File: src/rtl/multi_pkg.sv
// Shared definitions for the multi-library token-port blocks: handshake constants,
// the data-width clamp for token-only instances, and a modulo pointer increment.
`ifndef MULTI_DATA_W
`define MULTI_DATA_W(w) (((w) == 0) ? 1 : (w))
`endif

package multi_pkg;

    // Token-port triple: a value, its VALID flag and its CONSUMED strobe.
    localparam logic TOK_TAKE = 1'b1;
    localparam logic TOK_HOLD = 1'b0;

    // Increment a ring pointer, wrapping at depth (depth need not be a power of two here).
    function automatic logic [31:0] ptr_inc(input logic [31:0] ptr, input int unsigned depth);
        return ((ptr + 32'd1) == depth) ? 32'd0 : (ptr + 32'd1);
    endfunction

endpackage

File: src/rtl/multi_fifo_ctrl.sv
// FIFO bookkeeping: head/tail pointers, occupancy and token accept decisions.
// MULTI_FIFO_PIPE_EN lets a full FIFO accept an enqueue when a dequeue happens the same cycle.
module multi_fifo_ctrl
    import multi_pkg::*;
#(
    parameter int unsigned depth = 4,
    parameter int unsigned logd  = 2
) (
    input  logic            CLK,
    input  logic            RST_N,
    input  logic            enc_in,
    input  logic            en_enq,
    input  logic            en_deq_valid,
    input  logic            en_deq,
    output logic            enc_ok,
    output logic            dec_ok,
    output logic            do_enq,
    output logic            do_deq,
    output logic [logd-1:0] head_next,
    output logic [logd-1:0] tail,
    output logic [logd:0]   cnt
);

    localparam logic [logd:0] CNT_FULL = (logd + 1)'(depth);

    logic [logd-1:0] head_reg, tail_reg, tail_next;
    logic [logd:0]   cnt_reg, cnt_next;
    logic            full, empty;

    assign full  = (cnt_reg == CNT_FULL);
    assign empty = (cnt_reg == '0);

    assign dec_ok = en_deq_valid && (!en_deq || !empty);
    assign do_deq = dec_ok && en_deq;

`ifdef MULTI_FIFO_PIPE_EN
    // The slot freed by a same-cycle dequeue is reused immediately.
    assign enc_ok = enc_in && (!en_enq || !full || do_deq);
`else
    assign enc_ok = enc_in && (!en_enq || !full);
`endif
    assign do_enq = enc_ok && en_enq;

    always_comb begin
        head_next = head_reg;
        tail_next = tail_reg;
        cnt_next  = cnt_reg;
        if (do_deq) begin
            head_next = logd'(ptr_inc(32'(head_reg), depth));
        end
        if (do_enq) begin
            tail_next = logd'(ptr_inc(32'(tail_reg), depth));
        end
        case ({do_enq, do_deq})
            2'b10:   cnt_next = cnt_reg + 1'b1;
            2'b01:   cnt_next = cnt_reg - 1'b1;
            default: cnt_next = cnt_reg;
        endcase
    end

    always_ff @(posedge CLK) begin
        if (!RST_N) begin
            head_reg <= '0;
            tail_reg <= '0;
            cnt_reg  <= '0;
        end else begin
            head_reg <= head_next;
            tail_reg <= tail_next;
            cnt_reg  <= cnt_next;
        end
    end

    assign tail = tail_reg;
    assign cnt  = cnt_reg;

endmodule

File: src/rtl/multi_fifo_buf.sv
// Bounded FIFO with VALID/CONSUMED token ports; head entry is presented as a readable port.
// Define MULTI_FIFO_PIPE_EN for pipeline behaviour (enqueue into a full FIFO alongside a dequeue).
module multi_fifo_buf
    import multi_pkg::*;
#(
    parameter int unsigned width = 8,
    parameter int unsigned depth = 4,
    parameter int unsigned logd  = 2
) (
    input  logic                            CLK,
    input  logic                            RST_N,
    input  logic [`MULTI_DATA_W(width)-1:0] IN_ENQ,
    input  logic                            IN_ENQ_VALID,
    output logic                            IN_ENQ_CONSUMED,
    input  logic                            IN_EN_ENQ,
    input  logic                            IN_EN_ENQ_VALID,
    output logic                            IN_EN_ENQ_CONSUMED,
    input  logic                            IN_EN_DEQ,
    input  logic                            IN_EN_DEQ_VALID,
    output logic                            IN_EN_DEQ_CONSUMED,
    output logic [`MULTI_DATA_W(width)-1:0] OUT_FIRST,
    output logic                            OUT_FIRST_VALID,
    input  logic                            OUT_FIRST_CONSUMED,
    output logic [logd:0]                   OUT_COUNT
);

    localparam int unsigned DW = `MULTI_DATA_W(width);

    logic            enq_valid_eff;
    logic            enc_in, enc_ok, dec_ok, do_enq, do_deq;
    logic [logd-1:0] head_next, tail;
    logic [logd:0]   cnt;
    logic            unused_first_consumed;

    assign unused_first_consumed = OUT_FIRST_CONSUMED;

    assign enc_in = enq_valid_eff && IN_EN_ENQ_VALID;

    multi_fifo_ctrl #(
        .depth (depth),
        .logd  (logd)
    ) u_ctrl (
        .CLK          (CLK),
        .RST_N        (RST_N),
        .enc_in       (enc_in),
        .en_enq       (IN_EN_ENQ),
        .en_deq_valid (IN_EN_DEQ_VALID),
        .en_deq       (IN_EN_DEQ),
        .enc_ok       (enc_ok),
        .dec_ok       (dec_ok),
        .do_enq       (do_enq),
        .do_deq       (do_deq),
        .head_next    (head_next),
        .tail         (tail),
        .cnt          (cnt)
    );

    generate
        if (width == 0) begin : g_token
            logic unused_token_side;
            assign enq_valid_eff     = TOK_TAKE;
            assign unused_token_side = ^{IN_ENQ, IN_ENQ_VALID, head_next, tail, do_deq};
            assign OUT_FIRST         = '0;
        end else begin : g_data
            logic [DW-1:0] mem [depth];
            logic [DW-1:0] first_reg;

            assign enq_valid_eff = IN_ENQ_VALID;

            // Registered read of the next head; a write landing on that slot is forwarded.
            always_ff @(posedge CLK) begin
                if (do_enq) begin
                    mem[tail] <= IN_ENQ;
                end
                first_reg <= (do_enq && (tail == head_next)) ? IN_ENQ : mem[head_next];
            end

            assign OUT_FIRST = first_reg;
        end
    endgenerate

    assign IN_ENQ_CONSUMED    = enc_ok;
    assign IN_EN_ENQ_CONSUMED = enc_ok;
    assign IN_EN_DEQ_CONSUMED = dec_ok;
    assign OUT_FIRST_VALID    = (cnt != '0);
    assign OUT_COUNT          = cnt;

endmodule

File: config.mk
export PLATFORM = ihp-sg13g2
export DESIGN_NAME = multi_fifo_buf
export DESIGN_NICKNAME = d
export VERILOG_FILES = /design/src/rtl/multi_pkg.sv /design/src/rtl/multi_fifo_ctrl.sv /design/src/rtl/multi_fifo_buf.sv
export SDC_FILE = /design/constraint.sdc
export NUM_CORES = 1
export LEC_CHECK = 0
export ABC_AREA = 1
export BUFFER_PORTS_ARGS = -buffer_cell sg13g2_buf_2
export CORE_UTILIZATION = 55
export CTS_CLUSTER_DIAMETER = 100
export DETAILED_ROUTE_END_ITERATION = 10
export HOLD_SLACK_MARGIN = 0.06
export PLACE_DENSITY = 0.79
export RECOVER_POWER = 25
export SYNTH_ARGS = -nofsm -noshare
export SYNTH_HDL_FRONTEND = slang
export SYNTH_SLANG_ARGS = --single-unit
File: constraint.sdc
create_clock -name CLK -period 1.1 [get_ports CLK]
set_input_delay 0.11 -clock CLK [delete_from_list [all_inputs] [get_ports CLK]]
set_output_delay 0.11 -clock CLK [all_outputs]
set_load 0.03 [all_outputs]
==> summary by stage, run 1 <==
Outcome
The run finished with clean final reports.

Logic synthesis
The dominant cell by count in the synthesized netlist is nand2_1. In the synthesized netlist the dominant register cell turns out to be dfrbpq_1. The synthesized area per cell is 15.7 µm². The synthesized design spends more area on one cell type than any other, namely dfrbpq_1.

Of the synthesized area, sequential elements account for a little under three fifths. The area fraction of the dominant cell type after synthesis is 56.7%. By area the synthesized netlist is led by dfrbpq_1 (57%), nand2_1 (12%), o21ai_1 (8.5%), a21oi_1 (4.9%), inv_1 (3.5%). The number of warnings reported in the yosys synthesis log is 1. The register bit count reported by yosys is approximately 40. In the synthesized netlist, the number of instances is ~230.

In this run the cell area of the synthesized design comes to approximately 0.0035 mm². The number of distinct library cells after synthesis is 20. The commonest cells after synthesis are nand2_1 (59), dfrbpq_1 (41), o21ai_1 (33), inv_1 (23), a21oi_1 (19).

Placement
The worst slack at placement is about 0.032 ns. After detailed placement, the total cell area comes to 0.00417 mm². The quantity of I/O buffers inserted on ports is 29.

After legalization and detailed placement, the total HPWL measured between 4000 and 5000 µm. At the end of routability-driven placement, the weighted congestion stood at 0.485.

Finish
The fraction of the core area covered by cells at the end of the flow is 74.4%. After routing the design area is roughly 0.0045 mm². The register with the most flip-flops in the layout has 32 of them. The number of diodes added for antenna fixing is 0. The post-route netlist has between 20 and 25% of its cells at a drive strength greater than 1. The area growth from synthesis to layout is 26.5%.

In the final design database the tool counted about 340 nets.

CTS
The clock tree synthesis step divided the H-tree into 3 levels. The insertion delay of the later-clocked pin in the worst-skew pair is about 0.23 ns. The clock tree from TritonCTS is built. The tree is rooted in a buf_4. The clock-pin slew of the registers on the worst-case setup and hold paths is around 0.040 ns.

The maximum buffer depth of the clock tree is 2. The tree built by TritonCTS fans out to just over 40 sinks. The CTS buffer count is 9.

Pwr
In this run the power spent charging and discharging nets is about 0.98 mW. Summed over all cells, the static leakage comes to roughly 120 nW. Dividing total power by cell area gives a power density of approximately 870 mW/mm².

The share of total power dissipated in sequential elements is 60.4%. The design draws 3.90 mW. Internal power comes to roughly 2.9 mW.

The power share of the clock group is 17.2%. Combinational logic is responsible for between 20% and 30% of the overall power. Of the total power, the share spent switching nets is between 20% and 30%. The worst-case IR drop observed on VDD is about 0.0072 V.

Floorplan
The number of standard-cell rows in the floorplan is 20. The die height is 115 µm. The chip width is approximately 120 µm.

In this run the standard cell core region covers 0.00602 mm². The number of ports placed on the die boundary is 31. The area of the die is 0.0133 mm².

The initial utilization of the core area, before any placement, comes to around three fifths. Tap insertion was completed with 0 tapcells.

Timing
Setup slack closes at 0.0655 ns. Setup repair after global routing could not meet its margin everywhere. For the pin with the worst max-slew slack, the measured transition is around 0.19 ns.

The minimum hold slack is 0.106 ns. The final setup violation count is 0. The highest attainable clock frequency is 967 MHz. The number of max-fanout violations in the final report is 0. The share of the cycle needed by the critical path after routing is a little over nine tenths.

The final count of pins violating max slew is 0. The post-layout minimum cycle time is 1.03 ns. The tightest slew margin relative to the limit is a little over 90%. The maximum clock skew at final layout is approximately 0.0026 ns. The total count of hold-check failures in the final report is 0.

Setup path
The critical path data arrival time is around 0.92 ns. The critical path endpoint category is a primary output. The largest fanout on the critical path is 6. The category of the worst setup path launch point is a flip-flop. By startpoint and endpoint, the worst setup path is classified as flip-flop to primary output.

The required time reported for the critical path endpoint is 0.99 ns.

Detailed routing
The routed layout has about 1700 vias. The detailed router's first-iteration violation count is 116. The number of detailed-routing iterations run before antenna repair is 4.

Wire segments on Metal3 add up to roughly 2500 µm in the final route. The wire length per cell after detailed routing is approximately 19 µm. In the detailed route, the total length drawn on Metal4 is a little under 200 µm. The final wirelength is a little over 6000 µm.

The ratio of routed vias to standard cells is just over 5. The wire length on Metal2 is around 3500 µm. The post-route antenna net violation count is 0. After detailed routing, the number of remaining DRC violations is 0.

GRT
The total global routing overflow is 0. The initial antenna violation count is 0. The via count of the first global-routing pass was between 1500 and 2000. For this run, global-route usage on Metal3 was measured as approximately a tenth. The Metal4 demand-to-capacity share in global routing is 0%. Entering global routing, the biggest net connects 9 pins.

For this run, the total global-route usage over all layers was measured as 6.67%. Global routing used 18.3% of the available Metal2 tracks. The wire length of the first global-routing pass is 9990 µm. The most used routing layer in global routing is Metal2.

Flow run
The max-capacitance violation count is 0.

Worst hold path
In this run the worst hold path is classified as input pin to flip-flop.
-- final cells by class --
cell class	count	area [µm²]
clock buffer	9	131
clock inverter	7	38.1
fill	287	1540
inverter	23	129
multi-input combinational	151	1320
sequential	41	2010
tie	41	298
timing repair buffer	59	553
-- layout by cell type, fill, tap and decap left out, drive strengths merged, types with 2 or more instances in the layout --
cell type  netlist  routed
a21oi           19      19
a22oi            8       8
buf              9      67
dfrbpq          41      41
inv             23      30
nand2           66      66
nand3            7       7
nor2             8       8
nor2b            2       2
nor3             4       4
o21ai           33      33
tiehi            1      41
xnor2            2       2
-- metal layers --
| layer | up-vias | part of all wire [%] |
|---|---|---|
| Metal3 | 34 | 40 |
| Metal2 | 730 | 57 |
| Metal1 | 932 | - |
| Metal5 | - | 0 |
| Metal4 | 0 | 3.1 |
-- power by group through the flow --
| stage | Clock (mW) | Combinational (mW) | Sequential (mW) |
|---|---|---|---|
| 5_1_grt | 0.741 | 0.961 | 2.37 |
| 4_1_cts | 0.686 | 0.829 | 2.35 |
| 2_1_floorplan | 0 | 0.521 | 2.39 |
| 3_5_place_dp | 0 | 0.821 | 2.38 |
| 3_3_place_gp | 0 | 0.798 | 2.38 |
| 6_report | 0.671 | 0.874 | 2.36 |
-- path summary, 6_finish.rpt --
path / startpoint / to / slack, ns / cells after the start
min reg2reg: g_data.mem[2][6]$_DFFE_PP_ / g_data.mem[2][6]$_DFFE_PP_ / 0.29 / 2
min: IN_ENQ[1] / g_data.mem[0][1]$_DFFE_PP_ / 0.11 / 3
max reg2reg: u_ctrl.cnt[1]$_SDFFE_PN0P_ / u_ctrl.cnt[0]$_SDFFE_PN0P_ / 0.07 / 9
max: flip-flop / OUT_FIRST[6] / 0.07 / 5
-- logic make-up after synthesis --
group           share of synthesized area (%)
flops                                    56.7
buf+inv                                  6.46
simple gates                             20.0
other cells                             0.205
compound gates                           15.8
xor+xnor                                0.820
-- worst max-delay path: stages (launching register included) --
cell	delay, ns
dfrbpq_2	0.20
inv_2	0.06
buf_2	0.12
nand2_1	0.06
a22oi_1	0.11
buf_2	0.14
-- metrics by stage --
stage | cells | TNS [ns]
after floorplan | 265 | 0
after global placement | 305 | 0
after detailed placement | 305 | 0
after CTS | 322 | 0
after global routing | 331 | -0.0301
final | 331 | 0
-- repair_timing --
item	CTS	global route
pin swaps	0	9
setup buffers	0	9
endpoints found under the setup margin	3	42
hold buffers	1	0
gates resized for setup	1	21
hold endpoints to repair	2	0
(Power assumes the default switching activity.)
==> inputs of run 2 (changes only) <==
==> constraint.sdc (replaced) <==
create_clock -name CLK -period 1 [get_ports CLK]
set_input_delay 0.1 -clock CLK [delete_from_list [all_inputs] [get_ports CLK]]
set_output_delay 0.1 -clock CLK [all_outputs]
set_load 0.03 [all_outputs]
==> run 2 against run 1 <==
Compared with the run above: the run now ends with setup timing unresolved; register-to-register slack lost 0.096 ns; worst setup slack lost 0.096 ns; first-iteration DRC count shrank 6.0%; largest cell class unchanged; hold slack gained 0.00079 ns; combinational power grew 37%; count of clock-buffer cells in the layout is the same; sequential power grew 11%; utilization grew 4.4 points.
==> summary by stage, run 2 (synthesis gave the netlist of run 1 again) <==
Outcome
The final reports fail on setup timing. The run finished, with violations left.

Pwr
The overall power is 4.54 mW (+16%). The power density of the placed cells is 957 mW/mm² (+9.9%). The worst vdd rail ir drop is 0.0103 V (+42%). The leakage power of the design is 115 nW (-2.1%).

GRT
The initial antenna violation count is 0 (unchanged). The total global routing overflow is 0 (unchanged). The via count of the first global-routing pass is 1713 (-1.5%). The wire length of the first global-routing pass came to 9790 µm (-1.9%). The largest net degree at the start of global routing is 9 (unchanged).

The total routing usage reported by global routing was 6.64% (-0.023 points).

Timing
The transition at the pin with the smallest max-transition slack is 0.155 ns (-0.0306 ns). The final count of pins violating max slew is 0 (unchanged). The total count of hold-check failures in the final report came to 0 (unchanged). The share of the cycle needed by the critical path after routing is 103%. The sum of negative setup slack came to -0.0889 ns (-0.0889 ns). The final setup violation count is 5 (+5). The tightest slew margin relative to the limit came to 93.8% (+1.2 points). The maximum clock skew at final layout was 0.00163 ns (-0.000960 ns). The post-layout minimum cycle time is about 1.0 ns. For this run, the top clock speed supported by timing is slightly below 1000 MHz.

Setup repair after global routing could not meet its margin everywhere. The minimum hold slack is 0.107 ns (+0.000794 ns). The smallest setup slack after layout is -0.0309 ns (-0.0964 ns).

The number of max-fanout violations in the final report is 0 (unchanged).

Finish
The proportion of layout cells with a drive suffix above 1 is 27.8% (+6.1 points). The number of diodes added for antenna fixing came to 0 (unchanged). The layout overhead on the synthesized area is 34.0%. The final-stage net count is 345 (+0.88%).

In the layout the commonest cells are nand2_1 (51), tiehi (41), dfrbpq_1 (37), o21ai_1 (33), buf_2 (28). Leaving out fill and tap cells, the most frequent cell in the layout is nand2_1. The number of flip-flops under the largest register name is 32 (unchanged).

The post-route non-filler standard cell count is 334 (+0.91%). The final instance area was 0.00475 mm² (+5.9%).

Detailed routing
The number of detailed-routing iterations run before antenna repair was 4 (unchanged). The wire length per cell after detailed routing is 20.8 µm (+11%). The DRC violation count after routing was 0 (unchanged). The detailed router's first-iteration violation count is 109 (-6.0%).

The final wirelength is 6950 µm (+13%). The post-route antenna net violation count is 0 (unchanged). The routed via count was 1786 (+5.3%). The ratio of routed vias to standard cells is 5.35 (+4.4%).

Worst hold path
The hold path startpoint is IN_ENQ[2]. The path category of the worst min-delay check is input pin to flip-flop. The number of cells traversed by the worst hold path is 3 (unchanged). The path with the worst hold slack has its endpoint at g_data.mem[2][2]$_DFFE_PP_.

Floorplan
The chip width is 115 µm (unchanged). The effective utilization at floorplan is 58.8% (unchanged). The die height is 115 µm (unchanged).

The placeable core region came to 0.00602 mm² (unchanged). The number of ports placed on the die boundary came to 31 (unchanged). The number of standard-cell rows in the floorplan is 20 (unchanged).

The well tap count is 0 (unchanged). The area of the die was 0.0133 mm² (unchanged).

CTS
The clock-pin slew of the registers on the worst-case setup and hold paths is 0.04 ns (about the same). The H-tree depth is 3 (unchanged). The TritonCTS sink count was 41 (unchanged). The CTS buffer count is 9 (unchanged).

The cell sitting at the root of the clock tree is a buf_4. TritonCTS built the clock tree. The insertion delay of the later-clocked pin in the worst-skew pair was 0.22 ns (about the same). The maximum buffer depth of the clock tree was 2 (unchanged).

Flow run
The max-capacitance violation count is 0 (unchanged).

Setup path
The required time reported for the critical path endpoint is 1.10 ns (+0.11 ns). The critical path is of the flip-flop to flip-flop type. The launch instance of the worst register-to-register path is u_ctrl.cnt[0]$_SDFFE_PN0P_. STA classifies the critical path endpoint as a flip-flop.

The reg2reg setup slack is -0.03 ns (-0.10 ns). The category of the worst setup path launch point is a flip-flop. The count of cells along the worst register-to-register path is 7 (-2). The critical path data arrival time is 1.13 ns (+0.21 ns).

The largest fanout on the critical path is 4 (-2). The reg-to-reg critical path endpoint is u_ctrl.head_reg[1]$_SDFF_PN0_.

Placement
The placed cell count is 306 (+0.33%). The post-placement cell area is 0.00417 mm² (about the same). The final weighted congestion in routability-driven placement is 0.468 (-3.5%). The half-perimeter wire length of the detailed placement result is 4580 µm (-0.69%). The quantity of I/O buffers inserted on ports is 29 (unchanged).
[run 2: worst max-delay path: stages, from the launching register on]
cell and delay (ns):
dfrbpq_2 0.21, nor2_2 0.06, buf_2 0.10, nand2_2 0.04, nand3_1 0.15, buf_2 0.13, o21ai_1 0.13, a21oi_1 0.09
[run 2: layer usage]
metal	vias to the layer above	track usage, %	wire length [µm]
Metal5	-	0	0
Metal3	65	9.69	2580
Metal2	782	18.0	3920
Metal1	939	-	-
Metal4	0	0	454
[run 2: worst max path at each step]
stage	from	end	slack, ns	depth (start not counted)
2_1_floorplan	u_ctrl.cnt[1]$_SDFFE_PN0P_	g_data.mem[3][0]$_DFFE_PP_	-0.07	7
3_3_place_gp	IN_EN_ENQ	g_data.mem[2][0]$_DFFE_PP_	-0.003	9
3_5_place_dp	IN_EN_ENQ	g_data.mem[1][0]$_DFFE_PP_	-0.04	9
4_1_cts	flip-flop	OUT_FIRST[3]	-0.01	5
5_1_grt	u_ctrl.cnt[2]$_SDFFE_PN0P_	u_ctrl.head_reg[1]$_SDFF_PN0_	-0.12	7
6_report	u_ctrl.cnt[0]$_SDFFE_PN0P_	u_ctrl.head_reg[1]$_SDFF_PN0_	-0.03	7
[run 2: what timing repair did]
action / in CTS / in global routing
gates cloned: 0 / 0
pin swaps: 1 / 12
setup buffers: 1 / 10
endpoints found under the setup margin: 42 / 49
hold endpoints to repair: 2 / 0
gates resized for setup: 8 / 52
hold buffers: 1 / 0
[run 2: report_power, final]
group	internal, mW	switching (mW)	total, mW
clock network	0.352	0.385	0.737
registers	2.51	0.101	2.61
logic	0.520	0.678	1.20
[run 2: metrics by stage]
| stage | utilization, % | worst slack (ns) |
|---|---|---|
| 3_5_place_dp | 69.2 | -0.0418 |
| 6_report | 78.8 | -0.0309 |
| 4_1_cts | 73.2 | -0.0144 |
| 5_1_grt | 78.8 | -0.121 |
| 2_1_floorplan | - | -0.0682 |
| 3_3_place_gp | 69.2 | -0.00313 |
[run 2: area by class of cell]
type	instances	area, µm²
repair buffers	62	748
tie cells	41	298
flip-flops and latches	41	2020
inverters	23	140
multi-input cells	151	1380
fillers	231	1280
clock buffers	9	131
clock inverters	7	38.1
